This run uses the IHP SG13G2 PDK with a modified .lib file. The gates' delay, capacitance and power values were changed, so the results differ from those of the original IHP SG13G2. The other PDK files (.lef, .gds, wire RC) are unchanged.

<file path="src/rtl/hazard_unit_mc_if.sv">
// Hazard-unit bus: pipeline register addresses and controls in, stall/flush/forward controls out.
// master = core datapath/controller side, slave = hazard unit.
interface hazard_unit_mc_if #(
  parameter int REG_AW = 5,
  parameter int CNT_W  = 16
);
  logic [REG_AW-1:0] Rs1D, Rs2D, Rs1E, Rs2E, RdE, RdM, RdW;
  logic              RegWriteM, RegWriteW;
  logic [1:0]        ResultSrcE;
  logic              PCSrcE, MulStartE;
  logic              StallF, StallD, StallE;
  logic              FlushD, FlushE, FlushM;
  logic [1:0]        ForwardAE, ForwardBE;
  logic              MulBusy, MulDoneE;
  logic [CNT_W-1:0]  StallCnt, FlushCnt;

  modport master (
    output Rs1D, Rs2D, Rs1E, Rs2E, RdE, RdM, RdW, RegWriteM, RegWriteW,
           ResultSrcE, PCSrcE, MulStartE,
    input  StallF, StallD, StallE, FlushD, FlushE, FlushM, ForwardAE, ForwardBE,
           MulBusy, MulDoneE, StallCnt, FlushCnt
  );

  modport slave (
    input  Rs1D, Rs2D, Rs1E, Rs2E, RdE, RdM, RdW, RegWriteM, RegWriteW,
           ResultSrcE, PCSrcE, MulStartE,
    output StallF, StallD, StallE, FlushD, FlushE, FlushM, ForwardAE, ForwardBE,
           MulBusy, MulDoneE, StallCnt, FlushCnt
  );
endinterface

</file>
<file path="src/rtl/hazard_unit_mc.sv">
// Five-stage pipeline hazard unit with multi-cycle execute FSM and 3-way forwarding.
// Optional stall/flush performance counters enabled by defining HAZARD_PERF_EN.
module hazard_unit_mc #(
  parameter int REG_AW  = 5,
  parameter int MUL_LAT = 4,
  parameter int CNT_W   = 16
) (
  input logic             clk,
  input logic             rst,
  hazard_unit_mc_if.slave hz
);
  localparam int CW = (MUL_LAT > 2) ? $clog2(MUL_LAT) : 1;
  localparam logic [CW-1:0] CNT_LOAD = CW'((MUL_LAT > 2) ? (MUL_LAT - 2) : 0);
  localparam logic [REG_AW-1:0] REG_ZERO = '0;

  typedef enum logic [1:0] {IDLE, BUSY, DONE} state_t;

  state_t        stateReg, stateNext;
  logic [CW-1:0] cntReg, cntNext;
  logic          lwStall, busy, stallF;

  always_comb begin
    hz.ForwardAE = 2'b00;
    if (hz.RegWriteM && hz.RdM != REG_ZERO && hz.RdM == hz.Rs1E)
      hz.ForwardAE = 2'b10;
    else if (hz.RegWriteW && hz.RdW != REG_ZERO && hz.RdW == hz.Rs1E)
      hz.ForwardAE = 2'b01;
  end

  always_comb begin
    hz.ForwardBE = 2'b00;
    if (hz.RegWriteM && hz.RdM != REG_ZERO && hz.RdM == hz.Rs2E)
      hz.ForwardBE = 2'b10;
    else if (hz.RegWriteW && hz.RdW != REG_ZERO && hz.RdW == hz.Rs2E)
      hz.ForwardBE = 2'b01;
  end

  assign lwStall = (hz.ResultSrcE == 2'b01) && (hz.RdE != REG_ZERO) &&
                   ((hz.RdE == hz.Rs1D) || (hz.RdE == hz.Rs2D));

  always_ff @(posedge clk) begin
    if (rst) begin
      stateReg <= IDLE;
      cntReg   <= '0;
    end else begin
      stateReg <= stateNext;
      cntReg   <= cntNext;
    end
  end

  // Leaving BUSY at cnt<=1 gives MUL_LAT-2 busy cycles, with a floor of one.
  always_comb begin
    stateNext = stateReg;
    cntNext   = cntReg;
    case (stateReg)
      IDLE: begin
        if (hz.MulStartE && !hz.PCSrcE && (MUL_LAT > 1)) begin
          stateNext = BUSY;
          cntNext   = CNT_LOAD;
        end
      end
      BUSY: begin
        cntNext = cntReg - CW'(1);
        if (cntReg <= CW'(1)) begin
          stateNext = DONE;
          cntNext   = '0;
        end
      end
      default: stateNext = IDLE;
    endcase
  end

  assign busy        = (stateReg == BUSY);
  assign stallF      = lwStall | busy;
  assign hz.StallF   = stallF;
  assign hz.StallD   = stallF;
  assign hz.StallE   = busy;
  assign hz.FlushD   = hz.PCSrcE;
  // The op held in E must never be bubbled, so busy masks the E flush.
  assign hz.FlushE   = (lwStall | hz.PCSrcE) & ~busy;
  assign hz.FlushM   = busy;
  assign hz.MulBusy  = busy;
  assign hz.MulDoneE = (stateReg == DONE);

`ifdef HAZARD_PERF_EN
  logic [CNT_W-1:0] stallCntReg, flushCntReg;
  logic             flushAny;

  assign flushAny = hz.PCSrcE | ((lwStall | hz.PCSrcE) & ~busy) | busy;

  always_ff @(posedge clk) begin
    if (rst) begin
      stallCntReg <= '0;
      flushCntReg <= '0;
    end else begin
      if (stallF && stallCntReg != {CNT_W{1'b1}})
        stallCntReg <= stallCntReg + CNT_W'(1);
      if (flushAny && flushCntReg != {CNT_W{1'b1}})
        flushCntReg <= flushCntReg + CNT_W'(1);
    end
  end

  assign hz.StallCnt = stallCntReg;
  assign hz.FlushCnt = flushCntReg;
`else
  assign hz.StallCnt = {CNT_W{1'b0}};
  assign hz.FlushCnt = {CNT_W{1'b0}};
`endif
endmodule

</file>
<file path="src/flat_wrapper.sv">
// flat-port wrapper written by rule: the top's interface ports become plain ports
module hazard_unit_mc_flat 
#(
  parameter int REG_AW  = 5,
  parameter int MUL_LAT = 4,
  parameter int CNT_W   = 16
)
  (clk, rst, hz_Rs1D, hz_Rs2D, hz_Rs1E, hz_Rs2E, hz_RdE, hz_RdM, hz_RdW, hz_RegWriteM, hz_RegWriteW, hz_ResultSrcE, hz_PCSrcE, hz_MulStartE, hz_StallF, hz_StallD, hz_StallE, hz_FlushD, hz_FlushE, hz_FlushM, hz_ForwardAE, hz_ForwardBE, hz_MulBusy, hz_MulDoneE, hz_StallCnt, hz_FlushCnt);
  hazard_unit_mc_if #(.REG_AW(REG_AW), .CNT_W(CNT_W)) hz_i ();
  input logic clk;
  input logic rst;
  input wire logic [$bits(hz_i.Rs1D)-1:0] hz_Rs1D;
  input wire logic [$bits(hz_i.Rs2D)-1:0] hz_Rs2D;
  input wire logic [$bits(hz_i.Rs1E)-1:0] hz_Rs1E;
  input wire logic [$bits(hz_i.Rs2E)-1:0] hz_Rs2E;
  input wire logic [$bits(hz_i.RdE)-1:0] hz_RdE;
  input wire logic [$bits(hz_i.RdM)-1:0] hz_RdM;
  input wire logic [$bits(hz_i.RdW)-1:0] hz_RdW;
  input wire logic [$bits(hz_i.RegWriteM)-1:0] hz_RegWriteM;
  input wire logic [$bits(hz_i.RegWriteW)-1:0] hz_RegWriteW;
  input wire logic [$bits(hz_i.ResultSrcE)-1:0] hz_ResultSrcE;
  input wire logic [$bits(hz_i.PCSrcE)-1:0] hz_PCSrcE;
  input wire logic [$bits(hz_i.MulStartE)-1:0] hz_MulStartE;
  output wire logic [$bits(hz_i.StallF)-1:0] hz_StallF;
  output wire logic [$bits(hz_i.StallD)-1:0] hz_StallD;
  output wire logic [$bits(hz_i.StallE)-1:0] hz_StallE;
  output wire logic [$bits(hz_i.FlushD)-1:0] hz_FlushD;
  output wire logic [$bits(hz_i.FlushE)-1:0] hz_FlushE;
  output wire logic [$bits(hz_i.FlushM)-1:0] hz_FlushM;
  output wire logic [$bits(hz_i.ForwardAE)-1:0] hz_ForwardAE;
  output wire logic [$bits(hz_i.ForwardBE)-1:0] hz_ForwardBE;
  output wire logic [$bits(hz_i.MulBusy)-1:0] hz_MulBusy;
  output wire logic [$bits(hz_i.MulDoneE)-1:0] hz_MulDoneE;
  output wire logic [$bits(hz_i.StallCnt)-1:0] hz_StallCnt;
  output wire logic [$bits(hz_i.FlushCnt)-1:0] hz_FlushCnt;
  assign hz_i.Rs1D = hz_Rs1D;
  assign hz_i.Rs2D = hz_Rs2D;
  assign hz_i.Rs1E = hz_Rs1E;
  assign hz_i.Rs2E = hz_Rs2E;
  assign hz_i.RdE = hz_RdE;
  assign hz_i.RdM = hz_RdM;
  assign hz_i.RdW = hz_RdW;
  assign hz_i.RegWriteM = hz_RegWriteM;
  assign hz_i.RegWriteW = hz_RegWriteW;
  assign hz_i.ResultSrcE = hz_ResultSrcE;
  assign hz_i.PCSrcE = hz_PCSrcE;
  assign hz_i.MulStartE = hz_MulStartE;
  assign hz_StallF = hz_i.StallF;
  assign hz_StallD = hz_i.StallD;
  assign hz_StallE = hz_i.StallE;
  assign hz_FlushD = hz_i.FlushD;
  assign hz_FlushE = hz_i.FlushE;
  assign hz_FlushM = hz_i.FlushM;
  assign hz_ForwardAE = hz_i.ForwardAE;
  assign hz_ForwardBE = hz_i.ForwardBE;
  assign hz_MulBusy = hz_i.MulBusy;
  assign hz_MulDoneE = hz_i.MulDoneE;
  assign hz_StallCnt = hz_i.StallCnt;
  assign hz_FlushCnt = hz_i.FlushCnt;
  hazard_unit_mc #(.REG_AW(REG_AW), .MUL_LAT(MUL_LAT), .CNT_W(CNT_W)) u_core (.clk(clk), .rst(rst), .hz(hz_i));
endmodule
</file>
<file path="config.mk">
export PLATFORM = ihp-sg13g2
export DESIGN_NAME = hazard_unit_mc_flat
export DESIGN_NICKNAME = d
export VERILOG_FILES = /design/src/rtl/hazard_unit_mc_if.sv /design/src/rtl/hazard_unit_mc.sv /design/src/flat_wrapper.sv
export SDC_FILE = /design/constraint.sdc
export NUM_CORES = 1
export LEC_CHECK = 0
export BUFFER_PORTS_ARGS = -buffer_cell sg13g2_buf_2
export CORE_AREA = 17 17 80 83
export CTS_CLUSTER_DIAMETER = 40
export DETAILED_ROUTE_END_ITERATION = 10
export DIE_AREA = 0 0 97 100
export LIB_FILES = /design/modified/sg13g2_stdcell_typ_1p20V_25C.lib
export PLACE_DENSITY_LB_ADDON = 0.12
export SYNTH_ARGS = -nofsm -noshare
export SYNTH_HDL_FRONTEND = slang
export SYNTH_SLANG_ARGS = --single-unit
</file>
<file path="constraint.sdc">
create_clock -name clk -period 1.7 [get_ports clk]
set_clock_uncertainty 0.2 [all_clocks]
set_input_delay 0 -clock clk [delete_from_list [all_inputs] [get_ports clk]]
set_output_delay 0 -clock clk [all_outputs]
set_load 0.02 [all_outputs]
</file>
<file path="ihp-sg13g2_excerpts/config.mk">
# Some lines of ihp-sg13g2/config.mk
# A value set with ?= is a default, which the design's own settings replace.
export DONT_USE_CELLS += \
sg13g2_lgcp_1 \
sg13g2_sighold \
sg13g2_slgcp_1 \
sg13g2_dfrbp_2
export CORE_MARGIN ?= 17.5
export PLACE_DENSITY ?= 0.65
export MIN_ROUTING_LAYER    ?= Metal2
export MAX_ROUTING_LAYER    ?= Metal5
</file>
<file path="ihp-sg13g2_excerpts/tech.lef">
# Some lines of ihp-sg13g2/lef/sg13g2_tech.lef
LAYER Metal1
  TYPE ROUTING ;
  DIRECTION HORIZONTAL ;
  PITCH 0.42 ;
  WIDTH 0.16 ;
END Metal1
LAYER Metal2
  TYPE ROUTING ;
  DIRECTION VERTICAL ;
  PITCH 0.48 ;
  WIDTH 0.20 ;
END Metal2
LAYER Metal3
  TYPE ROUTING ;
  DIRECTION HORIZONTAL ;
  PITCH 0.42 ;
  WIDTH 0.20 ;
END Metal3
LAYER Metal4
  TYPE ROUTING ;
  DIRECTION VERTICAL ;
  PITCH 0.48 ;
  WIDTH 0.20 ;
END Metal4
LAYER Metal5
  TYPE ROUTING ;
  DIRECTION HORIZONTAL ;
  PITCH 0.42 ;
  WIDTH 0.20 ;
END Metal5
# Some lines of ihp-sg13g2/lef/sg13g2_stdcell.lef
SITE CoreSite
  CLASS CORE ;
  SIZE 0.48 BY 3.78 ;
END CoreSite
</file>
<file path="ihp-sg13g2_excerpts/setRC.tcl">
# Some lines of ihp-sg13g2/setRC.tcl
# kohm/um and pF/um, for estimates until the routed wires are extracted.
set_layer_rc -layer Metal2 -resistance 2.53519E-03 -capacitance 1.69121E-04
set_layer_rc -layer Metal3 -resistance 1.54329E-03 -capacitance 1.82832E-04
set_layer_rc -layer Metal4 -resistance 6.31424E-04 -capacitance 1.66454E-04
set_layer_rc -layer Metal5 -resistance 6.84051E-04 -capacitance 8.57431E-05
set_wire_rc -signal -resistance 2.07259E-03 -capacitance 1.73072E-04
set_wire_rc -clock -resistance 2.48603E-03 -capacitance 1.44812E-04
</file>
<file path="ihp-sg13g2_excerpts/modified/cells.lib">
/* modified .lib: these are not the original PDK's values */
/* Excerpt of the modified library that the flow read. Cells: for some kinds of gate, the type with
   the most total area after synthesis of run 1. It also covers part of the worst setup path after
   layout of run 1. Some of that path's arcs have their delay table, with only the index points near
   the path's slews and loads. The other tables are samples, cut to their first index points.
   Everything else is left out. */
/* /design/modified/sg13g2_stdcell_typ_1p20V_25C.lib (modified) */
library (sg13g2_stdcell_typ_1p20V_25C) {
  delay_model : table_lookup;
  capacitive_load_unit (1,pf);
  leakage_power_unit : "1pW";
  time_unit : "1ns";
  voltage_unit : "1V";
  nom_voltage : 1.2;
  power_lut_template (POWER_7x7ds1) {
    variable_1 : input_transition_time;
    variable_2 : total_output_net_capacitance;
  }
  lu_table_template (TIMING_DELAY_7x7ds1) {
    variable_1 : input_net_transition;
    variable_2 : total_output_net_capacitance;
  }
  power_lut_template (passive_POWER_7x1ds1) {
    variable_1 : input_transition_time;
  }
  cell (sg13g2_a21oi_1) {
    area : 9.072;
    cell_leakage_power : 162.557;
    pin (Y) {
      direction : "output";
      function : "!((A1*A2)+B1)";
      max_capacitance : 0.3;
      timing () {
        related_pin : "A1";
        timing_sense : negative_unate;
        timing_type : combinational;
        cell_rise (TIMING_DELAY_7x7ds1) {
          index_1 ("0.0186, 0.0966");
          index_2 ("0.001, 0.0234, 0.039");
          values ( \
            "0.0727108, 0.27699, 0.416541", \
            "0.112604, 0.327301, 0.467509" \
          );
        }
      }
    }
    pin (A1) {
      direction : "input";
      capacitance : 0.00220016;
      rise_capacitance : 0.00217972;
      fall_capacitance : 0.0022206;
    }
    pin (A2) {
      direction : "input";
      capacitance : 0.00222613;
      rise_capacitance : 0.00225995;
      fall_capacitance : 0.00219231;
    }
    pin (B1) {
      direction : "input";
      capacitance : 0.00210115;
      rise_capacitance : 0.00215262;
      fall_capacitance : 0.00204969;
    }
  }
  cell (sg13g2_buf_1) {
    area : 7.2576;
    cell_leakage_power : 83.8409;
    pin (X) {
      direction : "output";
      function : "A";
      max_capacitance : 0.3;
      internal_power () {
        related_pin : "A";
        rise_power (POWER_7x7ds1) {
          index_1 ("0.0186, 0.0966, 0.174");
          index_2 ("0.001, 0.0234");
          values ( \
            "0.00680016, 0.00728806", \
            "0.00647723, 0.00687714", \
            "0.00652244, 0.00681581" \
          );
        }
      }
    }
    pin (A) {
      direction : "input";
      capacitance : 0.00160701;
      rise_capacitance : 0.00162784;
      fall_capacitance : 0.00158618;
    }
  }
  cell (sg13g2_buf_2) {
    area : 9.072;
    pin (X) {
      direction : "output";
      function : "A";
      max_capacitance : 0.6;
      timing () {
        related_pin : "A";
        timing_sense : positive_unate;
        timing_type : combinational;
        cell_rise (TIMING_DELAY_7x7ds1) {
          index_1 ("0.0186, 0.0966, 0.174, 0.3294");
          index_2 ("0.001, 0.0468, 0.078");
          values ( \
            "0.0869059, 0.195613, 0.263449", \
            "0.144938, 0.255321, 0.323082", \
            "0.182486, 0.295165, 0.36303", \
            "0.236828, 0.356061, 0.422821" \
          );
        }
      }
    }
    pin (A) {
      direction : "input";
      capacitance : 0.00185967;
      rise_capacitance : 0.00189073;
      fall_capacitance : 0.00182862;
    }
  }
  cell (sg13g2_dfrbpq_1) {
    area : 48.9888;
    cell_leakage_power : 617.724;
    pin (Q) {
      direction : "output";
      function : "IQ";
      max_capacitance : 0.3;
      timing () {
        related_pin : "CLK";
        timing_sense : non_unate;
        timing_type : rising_edge;
        cell_rise (TIMING_DELAY_7x7ds1) {
          index_1 ("0.0186, 0.0966");
          index_2 ("0.001, 0.0234");
          values ( \
            "0.253225, 0.358921", \
            "0.31409, 0.420717" \
          );
        }
      }
    }
    pin (CLK) {
      direction : "input";
      capacitance : 0.00265889;
      rise_capacitance : 0.00285058;
      fall_capacitance : 0.00243526;
      internal_power () {
        rise_power (passive_POWER_7x1ds1) {
          index_1 ("0.0186, 0.0966, 0.174");
          values ( \
            "0.0118201, 0.0114067, 0.011435" \
          );
        }
      }
    }
    pin (D) {
      direction : "input";
      capacitance : 0.00136284;
      rise_capacitance : 0.00135315;
      fall_capacitance : 0.00137253;
    }
    pin (RESET_B) {
      direction : "input";
      capacitance : 0.00488319;
      rise_capacitance : 0.00489273;
      fall_capacitance : 0.00487524;
    }
    ff (IQ,IQN) {
      clear : "RESET_B'";
      clocked_on : "CLK";
      next_state : "D";
    }
  }
  cell (sg13g2_inv_2) {
    area : 7.2576;
    cell_leakage_power : 139.811;
    pin (Y) {
      direction : "output";
      function : "!(A)";
      max_capacitance : 0.6;
      timing () {
        related_pin : "A";
        timing_sense : negative_unate;
        timing_type : combinational;
        cell_rise (TIMING_DELAY_7x7ds1) {
          index_1 ("0.0186, 0.0966");
          index_2 ("0.001, 0.0468, 0.078");
          values ( \
            "0.0364789, 0.171976, 0.2602", \
            "0.0686735, 0.258501, 0.350262" \
          );
        }
      }
    }
    pin (A) {
      direction : "input";
      capacitance : 0.00402916;
      rise_capacitance : 0.00410124;
      fall_capacitance : 0.00395708;
    }
  }
  cell (sg13g2_nand2b_1) {
    area : 9.072;
    pin (Y) {
      direction : "output";
      function : "!(!A_N*B)";
      max_capacitance : 0.3;
      timing () {
        related_pin : "A_N";
        timing_sense : positive_unate;
        timing_type : combinational;
        cell_rise (TIMING_DELAY_7x7ds1) {
          index_1 ("0.0966, 0.174");
          index_2 ("0.001, 0.0234");
          values ( \
            "0.131579, 0.233287", \
            "0.163971, 0.266609" \
          );
        }
      }
    }
    pin (A_N) {
      direction : "input";
      capacitance : 0.00228702;
      rise_capacitance : 0.00231754;
      fall_capacitance : 0.00225651;
    }
    pin (B) {
      direction : "input";
      capacitance : 0.00308588;
      rise_capacitance : 0.00320658;
      fall_capacitance : 0.00296518;
    }
  }
  cell (sg13g2_nand3_1) {
    area : 9.072;
    cell_leakage_power : 74.1071;
    pin (Y) {
      direction : "output";
      function : "!(A*B*C)";
      max_capacitance : 0.3;
      timing () {
        related_pin : "A";
        timing_sense : negative_unate;
        timing_type : combinational;
        cell_fall (TIMING_DELAY_7x7ds1) {
          index_1 ("0.0186, 0.0966");
          index_2 ("0.001, 0.0234, 0.039");
          values ( \
            "0.0676516, 0.277574, 0.420891", \
            "0.106908, 0.334305, 0.478438" \
          );
        }
      }
    }
    pin (A) {
      direction : "input";
      capacitance : 0.00293737;
      rise_capacitance : 0.00297405;
      fall_capacitance : 0.00290068;
    }
    pin (B) {
      direction : "input";
      capacitance : 0.00306968;
      rise_capacitance : 0.00317721;
      fall_capacitance : 0.00296215;
    }
    pin (C) {
      direction : "input";
      capacitance : 0.00303875;
      rise_capacitance : 0.00316226;
      fall_capacitance : 0.00291525;
    }
  }
  cell (sg13g2_nor4_1) {
    area : 10.8864;
    cell_leakage_power : 109.738;
    pin (Y) {
      direction : "output";
      function : "!(A+B+C+D)";
      max_capacitance : 0.3;
      timing () {
        related_pin : "A";
        timing_sense : negative_unate;
        timing_type : combinational;
        cell_rise (TIMING_DELAY_7x7ds1) {
          index_1 ("0.0186, 0.0966");
          index_2 ("0.001, 0.0234, 0.039");
          values ( \
            "0.155266, 0.512687, 0.7584", \
            "0.189156, 0.547622, 0.793957" \
          );
        }
      }
    }
    pin (A) {
      direction : "input";
      capacitance : 0.00286728;
      rise_capacitance : 0.0028343;
      fall_capacitance : 0.00290025;
    }
    pin (B) {
      direction : "input";
      capacitance : 0.00288288;
      rise_capacitance : 0.00287412;
      fall_capacitance : 0.00289164;
    }
    pin (C) {
      direction : "input";
      capacitance : 0.00285344;
      rise_capacitance : 0.00286672;
      fall_capacitance : 0.00284014;
    }
    pin (D) {
      direction : "input";
      capacitance : 0.00271929;
      rise_capacitance : 0.00280748;
      fall_capacitance : 0.0026311;
    }
  }
  cell (sg13g2_o21ai_1) {
    area : 9.072;
    cell_leakage_power : 176.03;
    pin (Y) {
      direction : "output";
      function : "!((A1+A2)*B1)";
      max_capacitance : 0.3;
      timing () {
        related_pin : "A2";
        timing_sense : negative_unate;
        timing_type : combinational;
        cell_rise (TIMING_DELAY_7x7ds1) {
          index_1 ("0.0966, 0.174, 0.3294");
          index_2 ("0.001, 0.0234");
          values ( \
            "0.127451, 0.365388", \
            "0.157386, 0.415853", \
            "0.200573, 0.509663" \
          );
        }
      }
    }
    pin (A1) {
      direction : "input";
      capacitance : 0.00357384;
      rise_capacitance : 0.00367203;
      fall_capacitance : 0.00347566;
    }
    pin (A2) {
      direction : "input";
      capacitance : 0.00354104;
      rise_capacitance : 0.00373919;
      fall_capacitance : 0.00334288;
    }
    pin (B1) {
      direction : "input";
      capacitance : 0.00340221;
      rise_capacitance : 0.0034976;
      fall_capacitance : 0.00330682;
    }
  }
  cell (sg13g2_or4_1) {
    area : 14.5152;
    cell_leakage_power : 186.163;
    pin (X) {
      direction : "output";
      function : "(A+B+C+D)";
      max_capacitance : 0.3;
      timing () {
        related_pin : "A";
        timing_sense : positive_unate;
        timing_type : combinational;
        cell_rise (TIMING_DELAY_7x7ds1) {
          index_1 ("0.0186, 0.0966, 0.174");
          index_2 ("0.001, 0.0234, 0.039");
          values ( \
            "0.102, 0.207158, 0.273878", \
            "0.167051, 0.271978, 0.33872", \
            "0.212002, 0.318794, 0.385293" \
          );
        }
      }
    }
    pin (A) {
      direction : "input";
      capacitance : 0.00183737;
      rise_capacitance : 0.00184672;
      fall_capacitance : 0.00182802;
    }
    pin (B) {
      direction : "input";
      capacitance : 0.00177298;
      rise_capacitance : 0.0017979;
      fall_capacitance : 0.00174806;
    }
    pin (C) {
      direction : "input";
      capacitance : 0.00174972;
      rise_capacitance : 0.00178591;
      fall_capacitance : 0.00171353;
    }
    pin (D) {
      direction : "input";
      capacitance : 0.00169143;
      rise_capacitance : 0.00176546;
      fall_capacitance : 0.00161739;
    }
  }
  cell (sg13g2_tiehi) {
    area : 7.2576;
    cell_leakage_power : 78.3892;
    pin (L_HI) {
      direction : "output";
      function : "1";
    }
  }
  cell (sg13g2_xor2_1) {
    area : 14.5152;
    cell_leakage_power : 144.157;
    pin (X) {
      direction : "output";
      function : "(A^B)";
      max_capacitance : 0.3;
      timing () {
        related_pin : "A";
        timing_sense : non_unate;
        timing_type : combinational;
        cell_rise (TIMING_DELAY_7x7ds1) {
          index_1 ("0.0186, 0.0966, 0.174");
          index_2 ("0.001, 0.0234");
          values ( \
            "0.096311, 0.312694", \
            "0.143237, 0.366978", \
            "0.171954, 0.412673" \
          );
        }
      }
      internal_power () {
        related_pin : "B";
        rise_power (POWER_7x7ds1) {
          index_1 ("0.0186, 0.0966");
          index_2 ("0.001, 0.0234, 0.039");
          values ( \
            "0.00512087, 0.00481913, 0.00466314", \
            "0.00461867, 0.00457867, 0.00447788" \
          );
        }
      }
    }
    pin (A) {
      direction : "input";
      capacitance : 0.00436641;
      rise_capacitance : 0.00441837;
      fall_capacitance : 0.00431443;
    }
    pin (B) {
      direction : "input";
      capacitance : 0.00390306;
      rise_capacitance : 0.00396475;
      fall_capacitance : 0.00384138;
    }
  }
}
</file>
Results with the modified .lib:
== Cells and area after synthesis of run 1, for the excerpt's cell types ==
{| class="wikitable"
|+ Cells by type
! library cell !! number !! area (sq um)
|-
| xor2_1 || 24 || 348.4
|-
| buf_1 || 36 || 261.3
|-
| dfrbpq_1 || 4 || 196.0
|-
| o21ai_1 || 7 || 63.5
|-
| or4_1 || 4 || 58.1
|-
| nor4_1 || 5 || 54.4
|-
| nand3_1 || 4 || 36.3
|-
| a21oi_1 || 2 || 18.1
|-
| nand2b_1 || 2 || 18.1
|-
| inv_2 || 1 || 7.3
|-
| tiehi || 1 || 7.3
|-
| types not in the excerpt (8) || 23 || 228.6
|-
| all cells || 113 || 1297.3
|}

== Worst setup path after layout of run 1, arc by arc ==
Loads are pin plus wire capacitance. Wire resistance can move a delay away from a plain table lookup.

* Kind: register -> output
* Launch clock arrival: 0.2157 ns

{| class="wikitable"
|+ Arcs
! library cell !! timing arc !! edges !! wire delay to the input (ns) !! input slew (ns) !! load capacitance (pF) !! arc delay (ns)
|-
| dfrbpq_1 || CLK to Q || rise to rise || 0.0000 || 0.0433 || 0.0157 || 0.3418
|-
| nand2b_1 || A_N to Y || rise to rise || 0.0002 || 0.1164 || 0.0130 || 0.1945
|-
| buf_8 || A to X || rise to rise || 0.0001 || 0.1168 || 0.0212 || 0.1677
|-
| nand3_1 || A to Y || rise to fall || 0.0001 || 0.0438 || 0.0044 || 0.1130
|-
| o21ai_1 || A2 to Y || fall to rise || 0.0000 || 0.1005 || 0.0027 || 0.1466
|-
| buf_2 || A to X || rise to rise || 0.0000 || 0.1076 || 0.0226 || 0.2024
|}

* Data arrival time: 1.3825 ns
* Data required time: 1.5000 ns
* Slack: 0.1175 ns

Results with the modified .lib:
==> impl_metrics.toml, run 1 <==
[run_status]
status = "completed"

[cells_and_area]
final_cell_mix = "buf_2, tielo, xor2_1"
layout_commonest_cell = "buf_2"
final_net_count = 215
drive_above_1_share = 0.347
antenna_cells = 0
area_growth_pct = 41.8
fillers = 238

[clocking]
clk_path_buf_depth = 2
worstSkewPairLatency_ps = 220
cts_setup_buffers = 0
cts-root-buf = "buf_2"
path_clk_slew_ps = 40
numCtsBuffers = 3
cts_sinks = 4
htreeDepth = 1
cts_tree = "done"

[sta]
fin_ws_ps = 117
slew_headroom = 0.895
max_freq_ghz = 0.632
period_share = 0.931
setup_tns_ps = 0
hold_viol = 0
setup_viol = 0
tightestPinTransition_ps = 262
drv_fanout = 0
rsz0062_at_grt = "no"
layout_min_cycle_time_ps = 1580
slew_violations = 0

[power_and_ir_drop]
leakagePower_uw = 0.163
power_uw = 352
ir_drop_uv = 1060
p_per_area_mw_per_mm2 = 192

[synth]
yosysSeqAreaShare = 0.151
ys_warn_count = 1
netlist_instances = 113
ys_ff_latch = 4
netlist_area_mm2 = 0.00130
syn_area_per_cell_um2 = 11.5
synth-main-ff-cell = "dfrbpq_1"
synth.distinct_cells = 19

[grt]
grt_first_pass_wirelength_mm = 5.91
grt_pass1_vias = 868
grt_start_max_net_pins = 6
gr-usage-all-layers = 0.0579
grt-ovfl-total = 0
antenna_found_initial = 0

[die]
dieArea_mm2 = 0.00970
start_util = 0.344
die_w_um = 97
tap-cell-count = 0
chipHeight_um = 100
pin_count = 87
core_area_mm2 = 0.00377
num_rows = 16

[drt]
routed.top_layer = "Metal4"
wl_metal3_mm = 1.64
drtAntennaViolNets = 0
finalWirelength_mm = 4.05
routed_via_density = 4.34
dr_total_vias = 737
drc = 0
metal2_length_mm = 2.35
drt_iter0_markers = 39
wl_metal4_um = 55
drt-wirelength-per-cell_um = 23.8
dr.pass1.iters = 4

[place]
place_congestion = 0.567
port-buffer-count = 54
preCtsSetupSlack_ps = 258
hpwl_mm = 3.70

[worst_setup_path]
cp-end-kind = "output pin"
path_class = "flip-flop to output pin"
crit_path_max_fanout = 5
cp.required_ps = 1500
startpoint_type = "flip-flop"
arrival_ps = 1380

[worst_hold_path]
min_path_type = "input pin to flip-flop"

[job]
drv_cap = 0
final timing paths:
check | start | endpoint | slack, ps | depth (start not counted)
min reg2reg | u_core.cntReg[1]$_SDFFE_PP0P_ | u_core.stateReg[1]$_SDFFE_PP0P_ | 310 | 1
min | hz_MulStartE | u_core.stateReg[0]$_SDFFE_PP0P_ | 30 | 4
max | u_core.stateReg[1]$_SDFFE_PP0P_ | hz_FlushE | 120 | 5
max reg2reg | u_core.stateReg[1]$_SDFFE_PP0P_ | u_core.cntReg[0]$_SDFFE_PP0P_ | 170 | 5
where the power goes:
group / internal [uW] / switching, uW / total [uW]
Sequential: 141 / 2.38 / 143
Combinational: 65.2 / 82.2 / 147
Clock: 40.7 / 20.7 / 61.5
kinds of logic (layout without fill, tap and decap cells):
logic type | after synthesis | count (layout) | synth area share
buf+inv | 37 | 60 | 0.207
xor+xnor | 30 | 30 | 0.336
simple gates | 30 | 30 | 0.224
compound gates | 10 | 10 | 0.0713
flops | 4 | 4 | 0.151
other cells | 2 | 36 | 0.0112
timing repair:
| item | CTS | global route |
|---|---|---|
| resized for setup | 0 | 2 |
| endpoints found under the hold margin | 4 | 0 |
| hold buffers | 1 | 0 |
| endpoints found under the setup margin | 0 | 1 |
sequential cells by signal, summed over array words and instances (netlist names):
signal / cells
u_core.cntReg: 2
u_core.stateReg: 2
synthesized netlist by cell type (all sizes together) (3+ instances only):
cell,n,share of area
dfrbpq,4,0.15
buf,36,0.20
nor2,3,0.017
xor2,24,0.27
nand2,4,0.022
nor3,3,0.021
o21ai,7,0.049
nand3,4,0.028
nor4,5,0.042
xnor2,6,0.067
or4,4,0.045
nor2b,4,0.028
critical path: stages (launching register included):
cell and delay, ps:
dfrbpq_1 340, nand2b_1 190, buf_8 170, nand3_1 110, o21ai_1 150, buf_2 200
per-layer routing:
layer / global-route usage / up-vias
Metal1: - / 420
Metal2: 0.157 / 305
Metal3: 0.0851 / 12
Metal4: 0.00107 / 0
Metal5: 0 / -
per-stage QoR:
stage,utilization,area [um2],hold WS (ps),instances
5_1_grt,0.488,1840,31.3,170
3_3_place_gp,0.472,1780,32.5,166
2_1_floorplan,-,1540,-118,147
3_5_place_dp,0.472,1780,29.4,166
6_report,0.488,1840,27.6,170
4_1_cts,0.483,1820,24.5,170
cell type report:
cell class	count	area (um2)	area share
Clock buffer	3	27.2	0.0148
Tie cell	36	261	0.142
Sequential cell	4	196	0.107
Inverter	1	7.26	0.00394
Multi-Input combinational cell	70	818	0.445
Timing Repair Buffer	56	530	0.288
Power figures use the tool's default switching activity.
==> run 2, diff against run 1 <==
Settings changed: CORE_AREA 17 17 80 83 to not set, CORE_MARGIN set to 17, CORE_UTILIZATION set to 30, DIE_AREA 0 0 97 100 to not set.
Results with the modified .lib:
==> run 2 against run 1 <==
Effect of this change:
- first-iteration DRC count down 5.1%
- register-to-register slack better by 30 ps
- count of clock-buffer cells in the layout unchanged
- core utilization fell by 2.0 points
- non-clock buffer count is the same
- cell count unchanged
- combinational power about the same
- largest cell class unchanged
- sequential share of layout area about the same
- die area increased by 2.6%
==> impl_metrics.toml, run 2 (synthesized netlist as in run 1, its figures left out) <==
[drt]
drc = 0
wl_metal4_um = 26
drtAntennaViolNets = 0
dr_total_vias = 730
wl_metal3_mm = 1.60
metal2_length_mm = 2.34
finalWirelength_mm = 3.97
drt-wirelength-per-cell_um = 23.3
drt_iter0_markers = 37
dr.pass1.iters = 4
routed_via_density = 4.29

[cells_and_area]
fillers = 256
final_net_count = 215
area_growth_pct = 42.2
final_cell_mix = "buf_2, tielo, xor2_1"
finish.utilization = 0.467
fin_area_mm2 = 0.00185
reg_top3 = "u_core.cntReg: 2 flops, u_core.stateReg: 2 flops"
layout_commonest_cell = "buf_2"
antenna_cells = 0
drive_above_1_share = 0.353

[clocking]
htreeDepth = 1
cts_sinks = 4
cts_setup_buffers = 0
numCtsBuffers = 3
cts_tree = "done"
clk_path_buf_depth = 2
path_clk_slew_ps = 40
cts-root-buf = "buf_2"
worstSkewPairLatency_ps = 210

[worst_setup_path]
startpoint_type = "flip-flop"
cp.required_ps = 1500
crit_path_max_fanout = 5
arrival_ps = 1370
cp-end-kind = "output pin"
path_class = "flip-flop to output pin"

[sta]
hold_viol = 0
slew_violations = 0
max_freq_ghz = 0.639
fin_ws_ps = 134
setup_viol = 0
setup_tns_ps = 0
layout_min_cycle_time_ps = 1570
drv_fanout = 0
tightestPinTransition_ps = 257
period_share = 0.921
slew_headroom = 0.898
rsz0062_at_grt = "no"

[die]
start_util = 0.329
core_area_mm2 = 0.00395
die_w_um = 99.8
tap-cell-count = 0
chipHeight_um = 99.8
num_rows = 16
dieArea_mm2 = 0.00995
pin_count = 87

[grt]
grt_start_max_net_pins = 6
grt-ovfl-total = 0
antenna_found_initial = 0
gr-usage-all-layers = 0.0528
grt_first_pass_wirelength_mm = 5.54
grt_pass1_vias = 811

[power_and_ir_drop]
p_per_area_mw_per_mm2 = 189
ir_drop_uv = 1290
leakagePower_uw = 0.176

[job]
drv_cap = 0

[worst_hold_path]
min_path_type = "input pin to flip-flop"

[place]
preCtsSetupSlack_ps = 260
postPlaceCellArea_mm2 = 0.00178
place_congestion = 0.570
hpwl_mm = 3.68
port-buffer-count = 54

[run_status]
status = "completed"
-- run 2: changes by cell type in the layout (fill, tap and decap cells not counted) --
cell      change
nand2b_2      +1
nand2b_1      -1
-- run 2: area by class of cell --
type	count	area [um2]	share of cell area
timing repair buffer	56	530	0.287
tie	36	261	0.142
sequential	4	196	0.106
clock buffer	3	27.2	0.0147
multi-input combinational	70	824	0.446
inverter	1	7.26	0.00393
-- run 2: through the flow --
stage	instances	total power, uW	hold WS (ps)
global placement	166	282	36.8
detailed placement	166	284	28.3
CTS	170	345	37.9
floorplan	147	238	-118
finish	170	349	41.3
global route	170	371	73.7
-- run 2: worst paths after layout --
check	start	end	slack (ps)	cells after the start
worst max-delay path	u_core.stateReg[1]$_SDFFE_PP0P_	hz_FlushE	130	5
worst min-delay path	hz_MulStartE	u_core.stateReg[0]$_SDFFE_PP0P_	40	4
worst max register to register	u_core.stateReg[1]$_SDFFE_PP0P_	u_core.cntReg[0]$_SDFFE_PP0P_	200	5
worst min register to register	u_core.cntReg[1]$_SDFFE_PP0P_	u_core.stateReg[1]$_SDFFE_PP0P_	300	1
-- run 2: timing repair --
action | CTS | global route
hold buffers | 1 | 0
endpoints found under the hold margin | 4 | 0
setup endpoints to repair | 0 | 1
gates resized for setup | 0 | 3
-- run 2: critical path, cell delays in order (launching register included) --
cell and delay [ps]:
dfrbpq_1 340, nand2b_2 200, buf_8 140, nand3_1 110
o21ai_1 150, buf_2 210
-- run 2: per-layer routing --
metal | vias up | share of wire | global-route usage
Metal1 | 418 | - | -
Metal2 | 306 | 0.59 | 0.144
Metal3 | 6 | 0.40 | 0.0757
Metal4 | 0 | 0.0066 | 0
Metal5 | - | 0 | 0
-- run 2: report_power, final --
part / internal, uW / switching [uW] / total [uW]
Combinational: 65.4 / 81.5 / 147
Clock: 40.6 / 18.2 / 59.0
Sequential: 141 / 2.43 / 144
Total: 247 / 102 / 349
==> run 3, diff against run 2 <==
Settings changed: HOLD_SLACK_MARGIN set to 0.1.
Results with the modified .lib:
==> run 3 against run 2 <==
Effect of this change:
- core utilization rose by 0.83 points
- non-clock buffer count grew 2
- first-iteration DRC count decreased by 19%
- combinational power barely moved
- maximum frequency decreased by 0.39%
- sequential power hardly changed
- via count rose by 0.55%
==> impl_metrics.toml, run 3 (synthesized netlist as in run 1, its figures left out) <==
[grt]
metal3_usage = 0.0765
use_metal4 = 0
grt_busiest_layer = "Metal2"
gr-usage-metal2 = 0.146
gr-usage-all-layers = 0.0535
antenna_found_initial = 0
grt_start_max_net_pins = 6
grt_pass1_vias = 819
grt-ovfl-total = 0
grt_first_pass_wirelength_mm = 5.59

[die]
start_util = 0.329
core_area_mm2 = 0.00395
die_w_um = 99.8
chipHeight_um = 99.8
pin_count = 87
dieArea_mm2 = 0.00995
tap-cell-count = 0
num_rows = 16

[drt]
drt_iter0_markers = 30
drtAntennaViolNets = 0
dr_total_vias = 734
drc = 0
dr.pass1.iters = 4
finalWirelength_mm = 4.00
drt-wirelength-per-cell_um = 23.3
routed_via_density = 4.27

[power_and_ir_drop]
clkPwrFrac = 0.167
p_per_area_mw_per_mm2 = 188
p_int_uw = 250
ir_drop_uv = 1290
seqPwrFrac = 0.407
leakagePower_uw = 0.174
switchingPower_uw = 103
power_frac_comb = 0.426
switching_share = 0.291

[worst_setup_path]
path_class = "flip-flop to output pin"
cp.required_ps = 1500
ff2ff_path_depth = 5
startpoint_type = "flip-flop"
critPathTopFamily = "buffers and inverters"
cp-end-kind = "output pin"
critical_path_buf_inv_count = 2
path_depth = 5
arrival_ps = 1370
crit_path_max_fanout = 5
crit_path_top_delay_cell = "dfrbpq_1"
cpPeakStageDelay_ps = 340
path_cells = "nand2b_2 -> buf_8 -> nand3_1 -> o21ai_1 -> buf_2"

[sta]
layout_min_cycle_time_ps = 1570
drv_fanout = 0
tightestPinTransition_ps = 257
slew_headroom = 0.898
setup_viol = 0
setup_tns_ps = 0
max_freq_ghz = 0.636
hold_viol = 0
slew_violations = 0
whs_ps = 245
rsz0062_at_grt = "no"
period_share = 0.925

[cells_and_area]
drive_above_1_share = 0.349
stdcell_count = 172
fin_area_mm2 = 0.00188
antenna_cells = 0
final_net_count = 217
area_growth_pct = 44.8
layout_commonest_cell = "buf_2"
final_cell_mix = "buf_2, tielo, xor2_1"
reg_top3 = "u_core.cntReg: 2 flops, u_core.stateReg: 2 flops"
finish.utilization = 0.476
fillers = 254

[place]
dp.cells = 166
postPlaceCellArea_mm2 = 0.00178
hpwl_mm = 3.68
place_congestion = 0.570
port-buffer-count = 54

[clocking]
cts-root-buf = "buf_2"
htreeDepth = 1
worstSkewPairLatency_ps = 210
numCtsBuffers = 3
cts_tree = "done"
clk_path_buf_depth = 2
cts_setup_buffers = 0
path_clk_slew_ps = 40
cts_sinks = 4

[run_status]
status = "completed"

[worst_hold_path]
min_path_type = "input pin to output pin"
holdPathStages = 4

[job]
drv_cap = 0
-- run 3: timing repair --
| item | 4_1_cts | 5_1_grt |
|---|---|---|
| hold endpoints to repair | 5 | 0 |
| setup endpoints to repair | 0 | 1 |
| hold buffers | 3 | 0 |
| resized for setup | 0 | 3 |
-- run 3: routing by layer --
metal / up-vias / share of wire / routed length [um]
Metal3: 4 / 0.40 / 1610
Metal4: 0 / 0.0060 / 24
Metal2: 308 / 0.59 / 2370
Metal1: 422 / - / -
Metal5: - / 0 / 0
-- run 3: metrics by stage --
| stage | total power, uW | setup slack, ps |
|---|---|---|
| 6_report | 353 | 128 |
| 2_1_floorplan | 238 | 117 |
| 3_3_place_gp | 282 | 282 |
| 5_1_grt | 374 | 24.9 |
| 4_1_cts | 348 | 30.3 |
| 3_5_place_dp | 284 | 260 |
-- run 3: power groups by stage --
stage / Combinational, uW / Sequential [uW] / Clock [uW]
floorplan: 93.1 / 145 / 0
global placement: 137 / 145 / 0
detailed placement: 139 / 145 / 0
CTS: 144 / 143 / 61.0
global route: 164 / 144 / 67.1
finish: 150 / 144 / 59.0
-- run 3: worst paths after layout --
| kind | start | slack, ps | endpoint |
|---|---|---|---|
| worst max-delay path | u_core.stateReg[1]$_SDFFE_PP0P_ | 130 | hz_FlushE |
| worst min-delay path | hz_RegWriteM | 250 | hz_ForwardBE[1] |
| worst max register to register | u_core.stateReg[1]$_SDFFE_PP0P_ | 200 | u_core.cntReg[0]$_SDFFE_PP0P_ |
| worst min register to register | u_core.cntReg[1]$_SDFFE_PP0P_ | 300 | u_core.stateReg[1]$_SDFFE_PP0P_ |
-- run 3: tightest hold or removal path: stages --
cell and delay [ps]:
buf_2 90, o21ai_1 90, nor4_1 100, buf_2 170
-- run 3: cell type report --
type	instances	area [um2]	area share
clock buffers	3	27.2	0.0145
inverters	1	7.26	0.00386
multi-input cells	70	824	0.439
flip-flops and latches	4	196	0.104
tie cells	36	261	0.139
repair buffers	58	562	0.300
